The PDK used here is IHP SG13G2 with a modified .lib file: the timing, capacitance and power values were changed, while the .lef, .gds and wire RC files are unchanged. All results below are for the modified .lib, and differ from what the original PDK gives.

File: src/rtl/multi_counter_pkg.sv
// Shared register map, CTRL/STATUS bit positions and the byte-lane merge helper
// for the multi_counter block.
package multi_counter_pkg;

    typedef enum logic [1:0] {
        REG_CTRL   = 2'd0,
        REG_COUNT  = 2'd1,
        REG_LIMIT  = 2'd2,
        REG_STATUS = 2'd3
    } reg_sel_e;

    localparam int unsigned CTRL_EN      = 0;
    localparam int unsigned CTRL_DOWN    = 1;
    localparam int unsigned CTRL_ONESHOT = 2;
    localparam int unsigned CTRL_IRQ_EN  = 3;
    localparam int unsigned CTRL_BITS    = 4;

    localparam int unsigned STATUS_MATCH = 0;

    localparam int unsigned CHANNEL_STRIDE = 16;

    // Replace only the byte lanes selected by strb; other lanes keep old_val.
    function automatic logic [31:0] apply_wstrb(input logic [31:0] old_val,
                                                input logic [31:0] new_val,
                                                input logic [3:0]  strb);
        logic [31:0] merged;
        merged = old_val;
        for (int unsigned b = 0; b < 4; b++) begin
            if (strb[b]) begin
                merged[8*b +: 8] = new_val[8*b +: 8];
            end
        end
        return merged;
    endfunction

endpackage

File: src/rtl/counter_channel.sv
// One counter channel: CTRL/COUNT/LIMIT/MATCH registers, tick, wrap and oneshot
// behaviour, plus the level interrupt.
module counter_channel
    import multi_counter_pkg::*;
#(
    parameter int unsigned WIDTH = 32
) (
    input  logic                 clk,
    input  logic                 reset,
    input  logic                 wr_en,
    input  reg_sel_e             wr_reg,
    input  logic [31:0]          wr_data,
    input  logic [3:0]           wr_strb,
    output logic [CTRL_BITS-1:0] ctrl,
    output logic [WIDTH-1:0]     count,
    output logic [WIDTH-1:0]     limit,
    output logic                 match,
    output logic                 irq
);

    logic [CTRL_BITS-1:0] ctrl_q,  ctrl_d;
    logic [WIDTH-1:0]     count_q, count_d;
    logic [WIDTH-1:0]     limit_q, limit_d;
    logic                 match_q, match_d;

    logic        tick_hit;
    logic        match_clr;
    logic [31:0] wide;

    always_comb begin
        ctrl_d    = ctrl_q;
        count_d   = count_q;
        limit_d   = limit_q;
        tick_hit  = 1'b0;
        match_clr = 1'b0;
        wide      = '0;

        if (ctrl_q[CTRL_EN]) begin
            if (!ctrl_q[CTRL_DOWN]) begin
                if (count_q == limit_q) begin
                    tick_hit = 1'b1;
                    if (ctrl_q[CTRL_ONESHOT]) begin
                        ctrl_d[CTRL_EN] = 1'b0;
                        count_d         = limit_q;
                    end else begin
                        count_d = '0;
                    end
                end else begin
                    count_d = count_q + WIDTH'(1);
                end
            end else begin
                if (count_q == '0) begin
                    tick_hit = 1'b1;
                    if (ctrl_q[CTRL_ONESHOT]) begin
                        ctrl_d[CTRL_EN] = 1'b0;
                        count_d         = '0;
                    end else begin
                        count_d = limit_q;
                    end
                end else begin
                    count_d = count_q - WIDTH'(1);
                end
            end
        end

        if (wr_en) begin
            case (wr_reg)
                REG_CTRL: begin
                    wide[CTRL_BITS-1:0] = ctrl_q;
                    wide                = apply_wstrb(wide, wr_data, wr_strb);
                    ctrl_d              = wide[CTRL_BITS-1:0];
                end
                REG_COUNT: begin
                    // A colliding COUNT write discards the tick's match event,
                    // including the oneshot disable that would go with it.
                    wide[WIDTH-1:0] = count_q;
                    wide            = apply_wstrb(wide, wr_data, wr_strb);
                    count_d         = wide[WIDTH-1:0];
                    ctrl_d          = ctrl_q;
                    tick_hit        = 1'b0;
                end
                REG_LIMIT: begin
                    wide[WIDTH-1:0] = limit_q;
                    wide            = apply_wstrb(wide, wr_data, wr_strb);
                    limit_d         = wide[WIDTH-1:0];
                end
                REG_STATUS: begin
                    match_clr = wr_strb[0] && wr_data[STATUS_MATCH];
                end
            endcase
        end

        match_d = (match_q && !match_clr) || tick_hit;
    end

    always_ff @(posedge clk) begin
        if (reset) begin
            ctrl_q  <= '0;
            count_q <= '0;
            limit_q <= '0;
            match_q <= 1'b0;
        end else begin
            ctrl_q  <= ctrl_d;
            count_q <= count_d;
            limit_q <= limit_d;
            match_q <= match_d;
        end
    end

    assign ctrl  = ctrl_q;
    assign count = count_q;
    assign limit = limit_q;
    assign match = match_q;
    assign irq   = match_q & ctrl_q[CTRL_IRQ_EN];

endmodule

File: src/rtl/multi_counter.sv
// Bank of independent counters behind a simple valid/ready register bus:
// address decode, one-cycle ready handshake and registered read mux.
module multi_counter
    import multi_counter_pkg::*;
#(
    parameter int unsigned CHANNELS  = 4,
    parameter int unsigned WIDTH     = 32,
    parameter logic [31:0] BASE_ADDR = 32'h3000_0000
) (
    input  logic                      clk,
    input  logic                      reset,
    input  logic                      valid,
    input  logic [3:0]                wstrb,
    input  logic [31:0]               addr,
    input  logic [31:0]               wdata,
    output logic                      ready,
    output logic [31:0]               rdata,
    output logic [CHANNELS*WIDTH-1:0] count_o,
    output logic [CHANNELS-1:0]       irq
);

    localparam int unsigned CH_LSB = $clog2(CHANNEL_STRIDE);

    logic        ready_q, ready_d;
    logic [31:0] rdata_q, rdata_d;

    logic        hit;
    logic        accept;
    logic        is_write;
    logic [3:0]  ch_idx;
    reg_sel_e    reg_sel;
    logic [31:0] rd_val;
    logic        unused_addr_bits;

    logic [CTRL_BITS-1:0] ch_ctrl  [CHANNELS];
    logic [WIDTH-1:0]     ch_count [CHANNELS];
    logic [WIDTH-1:0]     ch_limit [CHANNELS];
    logic [CHANNELS-1:0]  ch_match;

    assign hit              = (addr[31:8] == BASE_ADDR[31:8]);
    assign ch_idx           = addr[CH_LSB +: 4];
    assign reg_sel          = reg_sel_e'(addr[3:2]);
    assign is_write         = |wstrb;
    assign accept           = valid && !ready_q && hit;
    assign unused_addr_bits = ^addr[1:0];

    for (genvar g = 0; g < CHANNELS; g++) begin : g_ch
        logic wr_en;
        assign wr_en = accept && is_write && (ch_idx == 4'(g));

        counter_channel #(
            .WIDTH (WIDTH)
        ) u_channel (
            .clk     (clk),
            .reset   (reset),
            .wr_en   (wr_en),
            .wr_reg  (reg_sel),
            .wr_data (wdata),
            .wr_strb (wstrb),
            .ctrl    (ch_ctrl[g]),
            .count   (ch_count[g]),
            .limit   (ch_limit[g]),
            .match   (ch_match[g]),
            .irq     (irq[g])
        );

        assign count_o[g*WIDTH +: WIDTH] = ch_count[g];
    end

    // Channel indices with no instance fall through and read as zero.
    always_comb begin
        rd_val = '0;
        for (int unsigned n = 0; n < CHANNELS; n++) begin
            if (ch_idx == 4'(n)) begin
                case (reg_sel)
                    REG_CTRL:   rd_val[CTRL_BITS-1:0] = ch_ctrl[n];
                    REG_COUNT:  rd_val[WIDTH-1:0]     = ch_count[n];
                    REG_LIMIT:  rd_val[WIDTH-1:0]     = ch_limit[n];
                    REG_STATUS: rd_val[STATUS_MATCH]  = ch_match[n];
                endcase
            end
        end
    end

    always_comb begin
        ready_d = accept;
        rdata_d = rdata_q;
        if (accept) begin
            rdata_d = rd_val;
        end
    end

    always_ff @(posedge clk) begin
        if (reset) begin
            ready_q <= 1'b0;
            rdata_q <= '0;
        end else begin
            ready_q <= ready_d;
            rdata_q <= rdata_d;
        end
    end

    assign ready = ready_q;
    assign rdata = rdata_q;

endmodule

File: config.mk
export PLATFORM = ihp-sg13g2
export DESIGN_NAME = multi_counter
export DESIGN_NICKNAME = d
export VERILOG_FILES = /design/src/rtl/multi_counter_pkg.sv /design/src/rtl/counter_channel.sv /design/src/rtl/multi_counter.sv
export SDC_FILE = /design/constraint.sdc
export NUM_CORES = 2
export LEC_CHECK = 0
export BUFFER_PORTS_ARGS = -buffer_cell sg13g2_buf_4
export CORE_MARGIN = 20
export CORE_UTILIZATION = 52
export DETAILED_ROUTE_END_ITERATION = 12
export LIB_FILES = /design/modified/sg13g2_stdcell_typ_1p20V_25C.lib
export PLACE_DENSITY = 0.71
export SLEW_MARGIN = 20
export SYNTH_ARGS = -nofsm -noshare
export SYNTH_HDL_FRONTEND = slang
export SYNTH_SLANG_ARGS = --single-unit
File: constraint.sdc
create_clock -name clk -period 3.2 [get_ports clk]
set_input_delay 0.16 -clock clk [delete_from_list [all_inputs] [get_ports clk]]
set_output_delay 0.16 -clock clk [all_outputs]
set_load 0.01 [all_outputs]
File: ihp-sg13g2_excerpts/config.mk
# Excerpt of ihp-sg13g2/config.mk
# A value set with ?= is a default, which the design's own settings replace.
export DONT_USE_CELLS += \
sg13g2_lgcp_1 \
sg13g2_sighold \
sg13g2_slgcp_1 \
sg13g2_dfrbp_2
export MIN_ROUTING_LAYER    ?= Metal2
export MAX_ROUTING_LAYER    ?= Metal5
File: ihp-sg13g2_excerpts/tech.lef
# Excerpt of ihp-sg13g2/lef/sg13g2_tech.lef
LAYER Metal1
  TYPE ROUTING ;
  DIRECTION HORIZONTAL ;
  PITCH 0.42 ;
  WIDTH 0.16 ;
END Metal1
LAYER Metal2
  TYPE ROUTING ;
  DIRECTION VERTICAL ;
  PITCH 0.48 ;
  WIDTH 0.20 ;
END Metal2
LAYER Metal3
  TYPE ROUTING ;
  DIRECTION HORIZONTAL ;
  PITCH 0.42 ;
  WIDTH 0.20 ;
END Metal3
LAYER Metal4
  TYPE ROUTING ;
  DIRECTION VERTICAL ;
  PITCH 0.48 ;
  WIDTH 0.20 ;
END Metal4
LAYER Metal5
  TYPE ROUTING ;
  DIRECTION HORIZONTAL ;
  PITCH 0.42 ;
  WIDTH 0.20 ;
END Metal5
# Excerpt of ihp-sg13g2/lef/sg13g2_stdcell.lef
SITE CoreSite
  CLASS CORE ;
  SIZE 0.48 BY 3.78 ;
END CoreSite
File: ihp-sg13g2_excerpts/setRC.tcl
# Excerpt of ihp-sg13g2/setRC.tcl
# Resistance in kohm and capacitance in pF, per um of wire. Final timing uses extracted values instead.
set_layer_rc -layer Metal2 -resistance 2.53519E-03 -capacitance 1.69121E-04
set_layer_rc -layer Metal3 -resistance 1.54329E-03 -capacitance 1.82832E-04
set_layer_rc -layer Metal4 -resistance 6.31424E-04 -capacitance 1.66454E-04
set_layer_rc -layer Metal5 -resistance 6.84051E-04 -capacitance 8.57431E-05
set_wire_rc -signal -resistance 2.07259E-03 -capacitance 1.73072E-04
set_wire_rc -clock -resistance 2.48603E-03 -capacitance 1.44812E-04
File: ihp-sg13g2_excerpts/modified/cells.lib
/* Modified .lib (not the original IHP SG13G2 values) */
/* An excerpt, not the whole library; the values are the modified ones that the flow read. Cells:
   for some kinds of gate, the type with the most instances after synthesis. Some cells of the worst
   setup path after layout are included. Delay tables are given for some arcs of that path, cut to
   the rows and columns near its slews and loads. The other tables are samples, cut to their first
   index points. Other cells, attributes and tables are omitted. */
/* /design/modified/sg13g2_stdcell_typ_1p20V_25C.lib (modified) */
library (sg13g2_stdcell_typ_1p20V_25C) {
  delay_model : table_lookup;
  capacitive_load_unit (1,pf);
  leakage_power_unit : "1pW";
  time_unit : "1ns";
  voltage_unit : "1V";
  nom_voltage : 1.2;
  power_lut_template (POWER_7x7ds1) {
    variable_1 : input_transition_time;
    variable_2 : total_output_net_capacitance;
  }
  lu_table_template (TIMING_DELAY_7x7ds1) {
    variable_1 : input_net_transition;
    variable_2 : total_output_net_capacitance;
  }
  power_lut_template (passive_POWER_7x1ds1) {
    variable_1 : input_transition_time;
  }
  cell (sg13g2_a21oi_1) {
    area : 9.072;
    cell_leakage_power : 100.74;
    pin (Y) {
      direction : "output";
      function : "!((A1*A2)+B1)";
      max_capacitance : 0.3;
      timing () {
        related_pin : "A1";
        timing_sense : negative_unate;
        timing_type : combinational;
        cell_rise (TIMING_DELAY_7x7ds1) {
          index_1 ("0.0186, 0.0966, 0.174");
          index_2 ("0.001, 0.0234, 0.039");
          values ( \
            "0.0422192, 0.160833, 0.241862", \
            "0.065383, 0.190046, 0.271457", \
            "0.0780629, 0.214607, 0.297054" \
          );
        }
      }
      internal_power () {
        related_pin : "B1";
        rise_power (POWER_7x7ds1) {
          index_1 ("0.0186, 0.0966");
          index_2 ("0.001, 0.0234, 0.039");
          values ( \
            "0.00205045, 0.00245955, 0.00242181", \
            "0.0019961, 0.00223201, 0.00227592" \
          );
        }
      }
    }
    pin (A1) {
      direction : "input";
      capacitance : 0.00253169;
    }
    pin (A2) {
      direction : "input";
      capacitance : 0.00256157;
    }
    pin (B1) {
      direction : "input";
      capacitance : 0.00241776;
    }
  }
  cell (sg13g2_and2_1) {
    area : 9.072;
    cell_leakage_power : 104.584;
    pin (X) {
      direction : "output";
      function : "(A*B)";
      max_capacitance : 0.3;
    }
    pin (A) {
      direction : "input";
      capacitance : 0.0031782;
    }
    pin (B) {
      direction : "input";
      capacitance : 0.00317015;
    }
  }
  cell (sg13g2_and4_1) {
    area : 14.5152;
    pin (X) {
      direction : "output";
      function : "(A*B*C*D)";
      max_capacitance : 0.3;
      timing () {
        related_pin : "C";
        timing_sense : positive_unate;
        timing_type : combinational;
        cell_rise (TIMING_DELAY_7x7ds1) {
          index_1 ("0.0966, 0.174, 0.3294");
          index_2 ("0.039, 0.0648, 0.108");
          values ( \
            "0.372019, 0.463944, 0.616445", \
            "0.401034, 0.493356, 0.64587", \
            "0.448635, 0.541376, 0.694417" \
          );
        }
      }
    }
    pin (A) {
      direction : "input";
      capacitance : 0.00296221;
    }
    pin (B) {
      direction : "input";
      capacitance : 0.00311974;
    }
    pin (C) {
      direction : "input";
      capacitance : 0.00311399;
    }
    pin (D) {
      direction : "input";
      capacitance : 0.00312394;
    }
  }
  cell (sg13g2_buf_1) {
    area : 7.2576;
    cell_leakage_power : 97.079;
    pin (X) {
      direction : "output";
      function : "A";
      max_capacitance : 0.3;
      timing () {
        related_pin : "A";
        timing_sense : positive_unate;
        timing_type : combinational;
        cell_rise (TIMING_DELAY_7x7ds1) {
          index_1 ("0.0186, 0.0966");
          index_2 ("0.001, 0.0234, 0.039");
          values ( \
            "0.0447308, 0.103784, 0.143002", \
            "0.0746769, 0.134305, 0.173588" \
          );
        }
      }
      internal_power () {
        related_pin : "A";
        rise_power (POWER_7x7ds1) {
          index_1 ("0.0186, 0.0966");
          index_2 ("0.001, 0.0234, 0.039");
          values ( \
            "0.00360008, 0.00385838, 0.00385175", \
            "0.00342912, 0.00364084, 0.00368922" \
          );
        }
      }
    }
    pin (A) {
      direction : "input";
      capacitance : 0.00201442;
    }
  }
  cell (sg13g2_dfrbpq_1) {
    area : 48.9888;
    cell_leakage_power : 525.831;
    pin (Q) {
      direction : "output";
      function : "IQ";
      max_capacitance : 0.3;
      timing () {
        related_pin : "CLK";
        timing_sense : non_unate;
        timing_type : rising_edge;
        cell_fall (TIMING_DELAY_7x7ds1) {
          index_1 ("0.0186, 0.0966");
          index_2 ("0.001, 0.0234");
          values ( \
            "0.115714, 0.156838", \
            "0.143921, 0.18514" \
          );
        }
      }
    }
    pin (CLK) {
      direction : "input";
      capacitance : 0.00235423;
      internal_power () {
        rise_power (passive_POWER_7x1ds1) {
          index_1 ("0.0186, 0.0966");
          values ( \
            "0.0086165, 0.00831519" \
          );
        }
      }
    }
    pin (D) {
      direction : "input";
      capacitance : 0.00120668;
    }
    pin (RESET_B) {
      direction : "input";
      capacitance : 0.00432366;
    }
    ff (IQ,IQN) {
      clear : "RESET_B'";
      clocked_on : "CLK";
      next_state : "D";
    }
  }
  cell (sg13g2_inv_1) {
    area : 5.4432;
    cell_leakage_power : 40.9521;
    pin (Y) {
      direction : "output";
      function : "!(A)";
      max_capacitance : 0.3;
      timing () {
        related_pin : "A";
        timing_sense : negative_unate;
        timing_type : combinational;
        cell_rise (TIMING_DELAY_7x7ds1) {
          index_1 ("0.0186, 0.0966, 0.174");
          index_2 ("0.001, 0.0234");
          values ( \
            "0.0257059, 0.106121", \
            "0.0497917, 0.159224", \
            "0.0618241, 0.201288" \
          );
        }
      }
    }
    pin (A) {
      direction : "input";
      capacitance : 0.00283878;
    }
  }
  cell (sg13g2_mux2_1) {
    area : 18.144;
    cell_leakage_power : 280.826;
    pin (X) {
      direction : "output";
      function : "(!S*A0)+(S*A1)";
      max_capacitance : 0.3;
      timing () {
        related_pin : "A0";
        timing_sense : positive_unate;
        timing_type : combinational;
        cell_rise (TIMING_DELAY_7x7ds1) {
          index_1 ("0.0186, 0.0966, 0.174");
          index_2 ("0.001, 0.0234");
          values ( \
            "0.0629876, 0.119291", \
            "0.0913016, 0.14787", \
            "0.110569, 0.16785" \
          );
        }
      }
    }
    pin (A0) {
      direction : "input";
      capacitance : 0.00228005;
    }
    pin (A1) {
      direction : "input";
      capacitance : 0.00236538;
    }
    pin (S) {
      direction : "input";
      capacitance : 0.00414125;
    }
  }
  cell (sg13g2_nand2_1) {
    area : 7.2576;
    cell_leakage_power : 49.5598;
    pin (Y) {
      direction : "output";
      function : "!(A*B)";
      max_capacitance : 0.3;
    }
    pin (A) {
      direction : "input";
      capacitance : 0.00245304;
    }
    pin (B) {
      direction : "input";
      capacitance : 0.0025314;
    }
  }
  cell (sg13g2_nand4_1) {
    area : 10.8864;
    pin (Y) {
      direction : "output";
      function : "!(A*B*C*D)";
      max_capacitance : 0.3;
      timing () {
        related_pin : "B";
        timing_sense : negative_unate;
        timing_type : combinational;
        cell_fall (TIMING_DELAY_7x7ds1) {
          index_1 ("0.174, 0.3294");
          index_2 ("0.0234, 0.039");
          values ( \
            "0.398842, 0.557354", \
            "0.46954, 0.634669" \
          );
        }
      }
    }
    pin (A) {
      direction : "input";
      capacitance : 0.00244038;
    }
    pin (B) {
      direction : "input";
      capacitance : 0.00255879;
    }
    pin (C) {
      direction : "input";
      capacitance : 0.00257471;
    }
    pin (D) {
      direction : "input";
      capacitance : 0.00254944;
    }
  }
  cell (sg13g2_nor2_1) {
    area : 7.2576;
    cell_leakage_power : 89.5574;
    pin (Y) {
      direction : "output";
      function : "!(A+B)";
      max_capacitance : 0.3;
      timing () {
        related_pin : "B";
        timing_sense : negative_unate;
        timing_type : combinational;
        cell_fall (TIMING_DELAY_7x7ds1) {
          index_1 ("0.6408, 1.263, 2.5074");
          index_2 ("0.001, 0.0234, 0.039");
          values ( \
            "0.0890702, 0.286401, 0.365238", \
            "0.1112, 0.392094, 0.505385", \
            "0.133725, 0.525627, 0.691172" \
          );
        }
      }
    }
    pin (A) {
      direction : "input";
      capacitance : 0.00255417;
    }
    pin (B) {
      direction : "input";
      capacitance : 0.00245201;
    }
  }
  cell (sg13g2_o21ai_1) {
    area : 9.072;
    cell_leakage_power : 101.312;
    pin (Y) {
      direction : "output";
      function : "!((A1+A2)*B1)";
      max_capacitance : 0.3;
      timing () {
        related_pin : "A2";
        timing_sense : negative_unate;
        timing_type : combinational;
        cell_rise (TIMING_DELAY_7x7ds1) {
          index_1 ("0.3294, 0.6408");
          index_2 ("0.039, 0.0648, 0.108");
          values ( \
            "0.461368, 0.639554, 0.933241", \
            "0.584499, 0.779579, 1.0822" \
          );
        }
      }
    }
    pin (A1) {
      direction : "input";
      capacitance : 0.00357384;
    }
    pin (A2) {
      direction : "input";
      capacitance : 0.00354104;
    }
    pin (B1) {
      direction : "input";
      capacitance : 0.00340221;
    }
  }
  cell (sg13g2_or2_1) {
    area : 9.072;
    cell_leakage_power : 126.385;
    pin (X) {
      direction : "output";
      function : "(A+B)";
      max_capacitance : 0.3;
      timing () {
        related_pin : "A";
        timing_sense : positive_unate;
        timing_type : combinational;
        cell_rise (TIMING_DELAY_7x7ds1) {
          index_1 ("0.0186, 0.0966");
          index_2 ("0.001, 0.0234");
          values ( \
            "0.0687674, 0.149256", \
            "0.114107, 0.195234" \
          );
        }
      }
    }
    pin (A) {
      direction : "input";
      capacitance : 0.00234531;
    }
    pin (B) {
      direction : "input";
      capacitance : 0.00218226;
    }
  }
  cell (sg13g2_tiehi) {
    area : 7.2576;
    cell_leakage_power : 33.6783;
    pin (L_HI) {
      direction : "output";
      function : "1";
    }
  }
  cell (sg13g2_xnor2_1) {
    area : 14.5152;
    cell_leakage_power : 173.343;
    pin (Y) {
      direction : "output";
      function : "!(A^B)";
      max_capacitance : 0.3;
      timing () {
        related_pin : "A";
        timing_sense : non_unate;
        timing_type : combinational;
        cell_rise (TIMING_DELAY_7x7ds1) {
          index_1 ("0.0186, 0.0966, 0.174");
          index_2 ("0.001, 0.0234");
          values ( \
            "0.0402531, 0.137947", \
            "0.060634, 0.161751", \
            "0.0732949, 0.182312" \
          );
        }
      }
    }
    pin (A) {
      direction : "input";
      capacitance : 0.00545314;
    }
    pin (B) {
      direction : "input";
      capacitance : 0.00493566;
    }
  }
}
The following results are with the modified .lib, not the original.
# Use of the excerpt's cells after synthesis
synth_cells_by_type:
  columns: ["lib_cell", "count", "total_area_um2"]
  rows:
  - ["buf_1", 463, 3360.3]
  - ["a21oi_1", 375, 3402.0]
  - ["nand2_1", 360, 2612.7]
  - ["o21ai_1", 328, 2975.6]
  - ["dfrbpq_1", 309, 15137.5]
  - ["nor2_1", 253, 1836.2]
  - ["xnor2_1", 154, 2235.3]
  - ["and2_1", 122, 1106.8]
  - ["mux2_1", 118, 2141.0]
  - ["inv_1", 115, 626.0]
  - ["nand4_1", 101, 1099.5]
  - ["or2_1", 56, 508.0]
  - ["and4_1", 20, 290.3]
  - ["tiehi", 1, 7.3]
  - ["other types (23)", 1183, 13800.6]
  - ["total", 3958, 51139.1]

# Slew, load and delay along the final worst setup path
# Extracted parasitics: loads include the wires, and delays are computed at the effective capacitance, not at the whole load.
layout_path_start:
  kind: "reg-to-reg"
  launch_clock_arrival_ns: 0.2364
layout_path_arcs:
  columns: ["lib_cell", "arc", "edges", "wire_delay_in_ns", "input_transition_ns", "fanout", "load_pF", "arc_delay_ns", "out_arrival_ns"]
  rows:
  - ["dfrbpq_1", "CLK->Q", "rise->fall", 0.0000, 0.0205, 2, 0.0127, 0.1378, 0.3743]
  - ["nor4_2", "A->Y", "fall->rise", 0.0002, 0.0356, 2, 0.0078, 0.1604, 0.5349]
  - ["and4_1", "C->X", "rise->rise", 0.0001, 0.1266, 5, 0.0390, 0.3826, 0.9175]
  - ["nand4_1", "B->Y", "rise->fall", 0.0017, 0.2192, 2, 0.0280, 0.4659, 1.3852]
  - ["o21ai_1", "A2->Y", "fall->rise", 0.0008, 0.4309, 7, 0.0609, 0.6562, 2.0423]
  - ["nor2_1", "B->Y", "rise->fall", 0.0023, 0.6474, 5, 0.0309, 0.3252, 2.3698]
  - ["and2_1", "A->X", "fall->fall", 0.0001, 0.2358, 1, 0.0037, 0.1649, 2.5348]
  - ["nor4_1", "C->Y", "fall->rise", 0.0000, 0.0380, 1, 0.0074, 0.1833, 2.7182]
layout_path_end:
  arrival_ns: 2.7182
  t_required_ns: 3.3193
  path_slack_ns: 0.6011

The following results are with the modified .lib, not the original.
==> summary.txt <==
Yosys
  • Total number of yosys warnings: 1
  • Cell accounting for the most synthesized area: sg13g2_dfrbpq_1
  • Area contributors post-synth: sg13g2_dfrbpq_1, sg13g2_a21oi_1, sg13g2_buf_1
  • Synthesized area per cell: between 10 and 15 µm²
  • Number of cells produced by synthesis: 3958
  • Fraction of post-synthesis cell area in the top cell type by area: between 20% and 30%
  • Cell types with the highest counts after synthesis: sg13g2_buf_1, sg13g2_a21oi_1, sg13g2_nand2_1
  • Count of state elements after synthesis: ~310
  • Most instantiated library cell after synthesis: sg13g2_buf_1
  • Netlist area before placement: 51100 µm²
  • Ys flop type: sg13g2_dfrbpq_1
  • Yosys cell types: 37
  • Sequential element share of the synthesized area: 29.6%

Timing
  • Maximum clock skew at final layout: 0.0129 ns
  • Peak clock frequency supported by timing: 385 MHz
  • Max-slew violations: 0
  • Hold Vio Cnt, Final: 0
  • Max transition margin: 71.8%
  • Setup total negative slack: 0 ns
  • Period minus WS final: 2.60 ns
  • Worst Tran Pin Value: 0.708 ns
  • Share of the cycle needed by the critical path after routing: 81.2%
  • Setup repair after global routing missed its margin: no
  • Max-fanout violation count: 0
  • Setup-violating endpoint count in the final report: 0

Floorplanning
  • X dimension of the die: 354 µm
  • Die area: ~130000 µm²
  • N_taps: 0
  • Count of standard-cell rows: around 80
  • Initial cell density of the core: 52.6%
  • Die Span Y: 354 µm
  • Top Ports: 236
  • Area of the core: 97200 µm²

Cells and area
  • Fraction of final layout cells with drive strength greater than 1: 7.67%
  • Count of non-filler cells in the finished layout: 4305
  • Area Overhead vs Synth: 10.5%
  • Diodes inserted: 0
  • Area taken by multi-input logic gates: 29700 µm²
  • Area of all sequential standard cells: 15100 µm²
  • Total Nets Final: 4376
  • Layout fillers: ~5500

Pwr
  • Leak Pwr: between 1.5 and 2 µW
  • Share of power burned in registers: 58.1%
  • Switching share of power: between 20% and 30%
  • Share of total power in combinational logic: 4.7%
  • Highest ir drop seen on vdd: 0.00463 V
  • PwrDens: 124 nW/µm²
  • Part of the power in the clock network: between 30% and 40%
  • Internal Dissipation: ~5600 µW
  • Switching power of the nets: approximately 1500 µW

GRT
  • Pin count of the biggest net entering global routing: 9
  • Antenna violations before repair: 0
  • Global-route wire length before repair: around 250 mm
  • GRT Overall Usage: between 15 and 20%
  • Via count of the first global-routing pass: 29000
  • Overflow left after global routing: 0

Routing
  • DRT antenna net count: 0
  • Sum of routed wire segments on Metal2: 66.8 mm
  • Wire length reported by the detailed router: 176 mm
  • Metal3 WL: 81.4 mm
  • Iteration-0 DRC Markers: 3663
  • Routed vias/inst: 7.34
  • Average routed wire per standard cell: 41.0 µm
  • Vias after detailed routing: between 30000 and 40000
  • Router iterations before antenna repair: 5
  • DR top layer: Metal5
  • Detail Route Metal4 WL: 24.1 mm
  • Residual DRC count: 0

Critical path
  • Type of the worst setup path: reg -> reg
  • Worst setup EP type: flop
  • Arrival time at the worst endpoint: approximately 2.7 ns
  • Crit path launch type: flop
  • Critical path fanouts, max: 7
  • CP required: 3.32 ns

Clock tree
  • Clock-pin slew of the registers on the worst-case setup and hold paths: 0.02 ns
  • Number of sinks handled by clock tree synthesis: 309
  • Number of buffers between clock root and the deepest sink: 3
  • CTS tree: built
  • Total clock buffers created by CTS: 48
  • Root Driver: sg13g2_buf_16
  • Count of instances resized after the clock tree is built: 0
  • Worst-skew pair later-pin latency: 0.25 ns
  • Setup Fix Bufs, Post-CTS: 0
  • Number of hold buffers added after CTS: 0
  • H-tree depth: 3

Place
  • Total half-perimeter wirelength after legalization and detailed placement: roughly 140 mm
  • Total of buffers placed on input and output ports: 233
  • Cells after DPL: 4255
  • Placer's final routability congestion estimate: 0.653

Run
  • Max-Cap Viols: 0

Min path
  • Worst hold path type: in -> reg

Outcome
  • Run status: complete, no violations
-- power by group through the flow --
stage	combinational [µW]	sequential [µW]	clock [µW]
finish	334	4090	2610
global route	354	4080	2720
CTS	314	4090	2580
detailed placement	312	4120	0
global placement	312	4120	0
floorplan	146	4120	0
-- path summary, 6_finish.rpt --
path,start,to,slack (ns),depth (start not counted)
setup / recovery,ready,g_ch[3].u_channel.count[13],0.60,7
hold / removal,wdata[14],g_ch[2].u_channel.limit[14],0.12,3
setup reg to reg,ready,g_ch[3].u_channel.count[13],0.60,7
hold reg to reg,g_ch[1].u_channel.ctrl[3],g_ch[1].u_channel.ctrl[3],0.25,2
-- metal layers --
metal / GRT usage [%] / up-vias
Metal1: - / 14200
Metal2: 37.3 / 14500
Metal3: 29.7 / 2622
Metal4: 3.80 / 311
Metal5: 0.828 / -
-- sequential cells by signal, indices dropped and copies added, names as in the netlist --
register,cells
g_ch.u_channel.ctrl,16
rdata,32
g_ch.u_channel.limit,128
g_ch.u_channel.match,4
ready,1
g_ch.u_channel.count,128
-- per-stage QoR --
| step | util (%) | hold WS, ns | power [µW] | area (µm²) | worst slack [ns] |
|---|---|---|---|---|---|
| floorplan | - | 0.230 | 4260 | 53400 | 1.55 |
| global placement | 55.9 | 0.243 | 4430 | 54300 | 0.703 |
| detailed placement | 55.9 | 0.250 | 4430 | 54300 | 0.681 |
| CTS | 58.2 | 0.0827 | 6980 | 56500 | 0.828 |
| global route | 58.2 | 0.0847 | 7160 | 56500 | 0.614 |
| finish | 58.2 | 0.118 | 7030 | 56500 | 0.601 |
-- layout make-up --
class                   instances  area share, %
tie cells                     309           3.97
multi-input cells            2857           52.6
flip-flops and latches        309           26.8
clock buffers                  50           3.97
repair buffers                665           11.6
inverters                     115           1.11
-- kinds of logic (layout without fill, tap and decap cells) --
logic type | Yosys count | in the layout | synth area share [%]
buffers and inverters | 791 | 830 | 12.3
flip-flops | 309 | 309 | 29.6
AO/OA/AOI/OAI | 1010 | 1010 | 19.9
other | 1 | 309 | 0.0142
multiplexers | 122 | 122 | 4.48
AND/OR/NAND/NOR | 1426 | 1426 | 25.2
XOR/XNOR | 299 | 299 | 8.49
-- cells in the final DEF (no fill, tap or decap) --
| cell | n |
|---|---|
| sg13g2_buf_16 | 49 |
| sg13g2_nor3_1 | 101 |
| sg13g2_nand4_1 | 101 |
| sg13g2_tiehi | 309 |
| sg13g2_a22oi_1 | 137 |
| sg13g2_and4_1 | 20 |
| sg13g2_nor2_1 | 253 |
| sg13g2_nand3b_1 | 12 |
| sg13g2_a221oi_1 | 92 |
| sg13g2_mux4_1 | 4 |
| sg13g2_buf_2 | 4 |
| sg13g2_or4_1 | 13 |
| sg13g2_nor3_2 | 9 |
| sg13g2_or2_1 | 56 |
| sg13g2_a21o_1 | 78 |
| sg13g2_mux2_1 | 118 |
| sg13g2_a21oi_1 | 375 |
| sg13g2_nand2_1 | 360 |
| sg13g2_nand2b_2 | 2 |
| sg13g2_and2_1 | 122 |
| sg13g2_dfrbpq_1 | 309 |
| sg13g2_nand2_2 | 3 |
| sg13g2_inv_1 | 115 |
| sg13g2_xor2_1 | 145 |
| sg13g2_o21ai_1 | 328 |
| sg13g2_nand3_1 | 142 |
| sg13g2_nor2b_1 | 46 |
| sg13g2_or3_1 | 18 |
| sg13g2_nor4_2 | 22 |
| sg13g2_xnor2_1 | 154 |
| sg13g2_buf_1 | 425 |
| sg13g2_nor4_1 | 78 |
| sg13g2_buf_4 | 235 |
| sg13g2_nor2_2 | 4 |
| sg13g2_buf_8 | 2 |
| sg13g2_and3_1 | 26 |
| sg13g2_nand2b_1 | 38 |
-- worst max-delay path, cell delays in order, from the launching register on --
cell,delay [ns]
sg13g2_dfrbpq_1,0.14
sg13g2_nor4_2,0.16
sg13g2_and4_1,0.38
sg13g2_nand4_1,0.47
sg13g2_o21ai_1,0.66
sg13g2_nor2_1,0.33
sg13g2_and2_1,0.16
sg13g2_nor4_1,0.18
(Power assumes the default switching activity.)
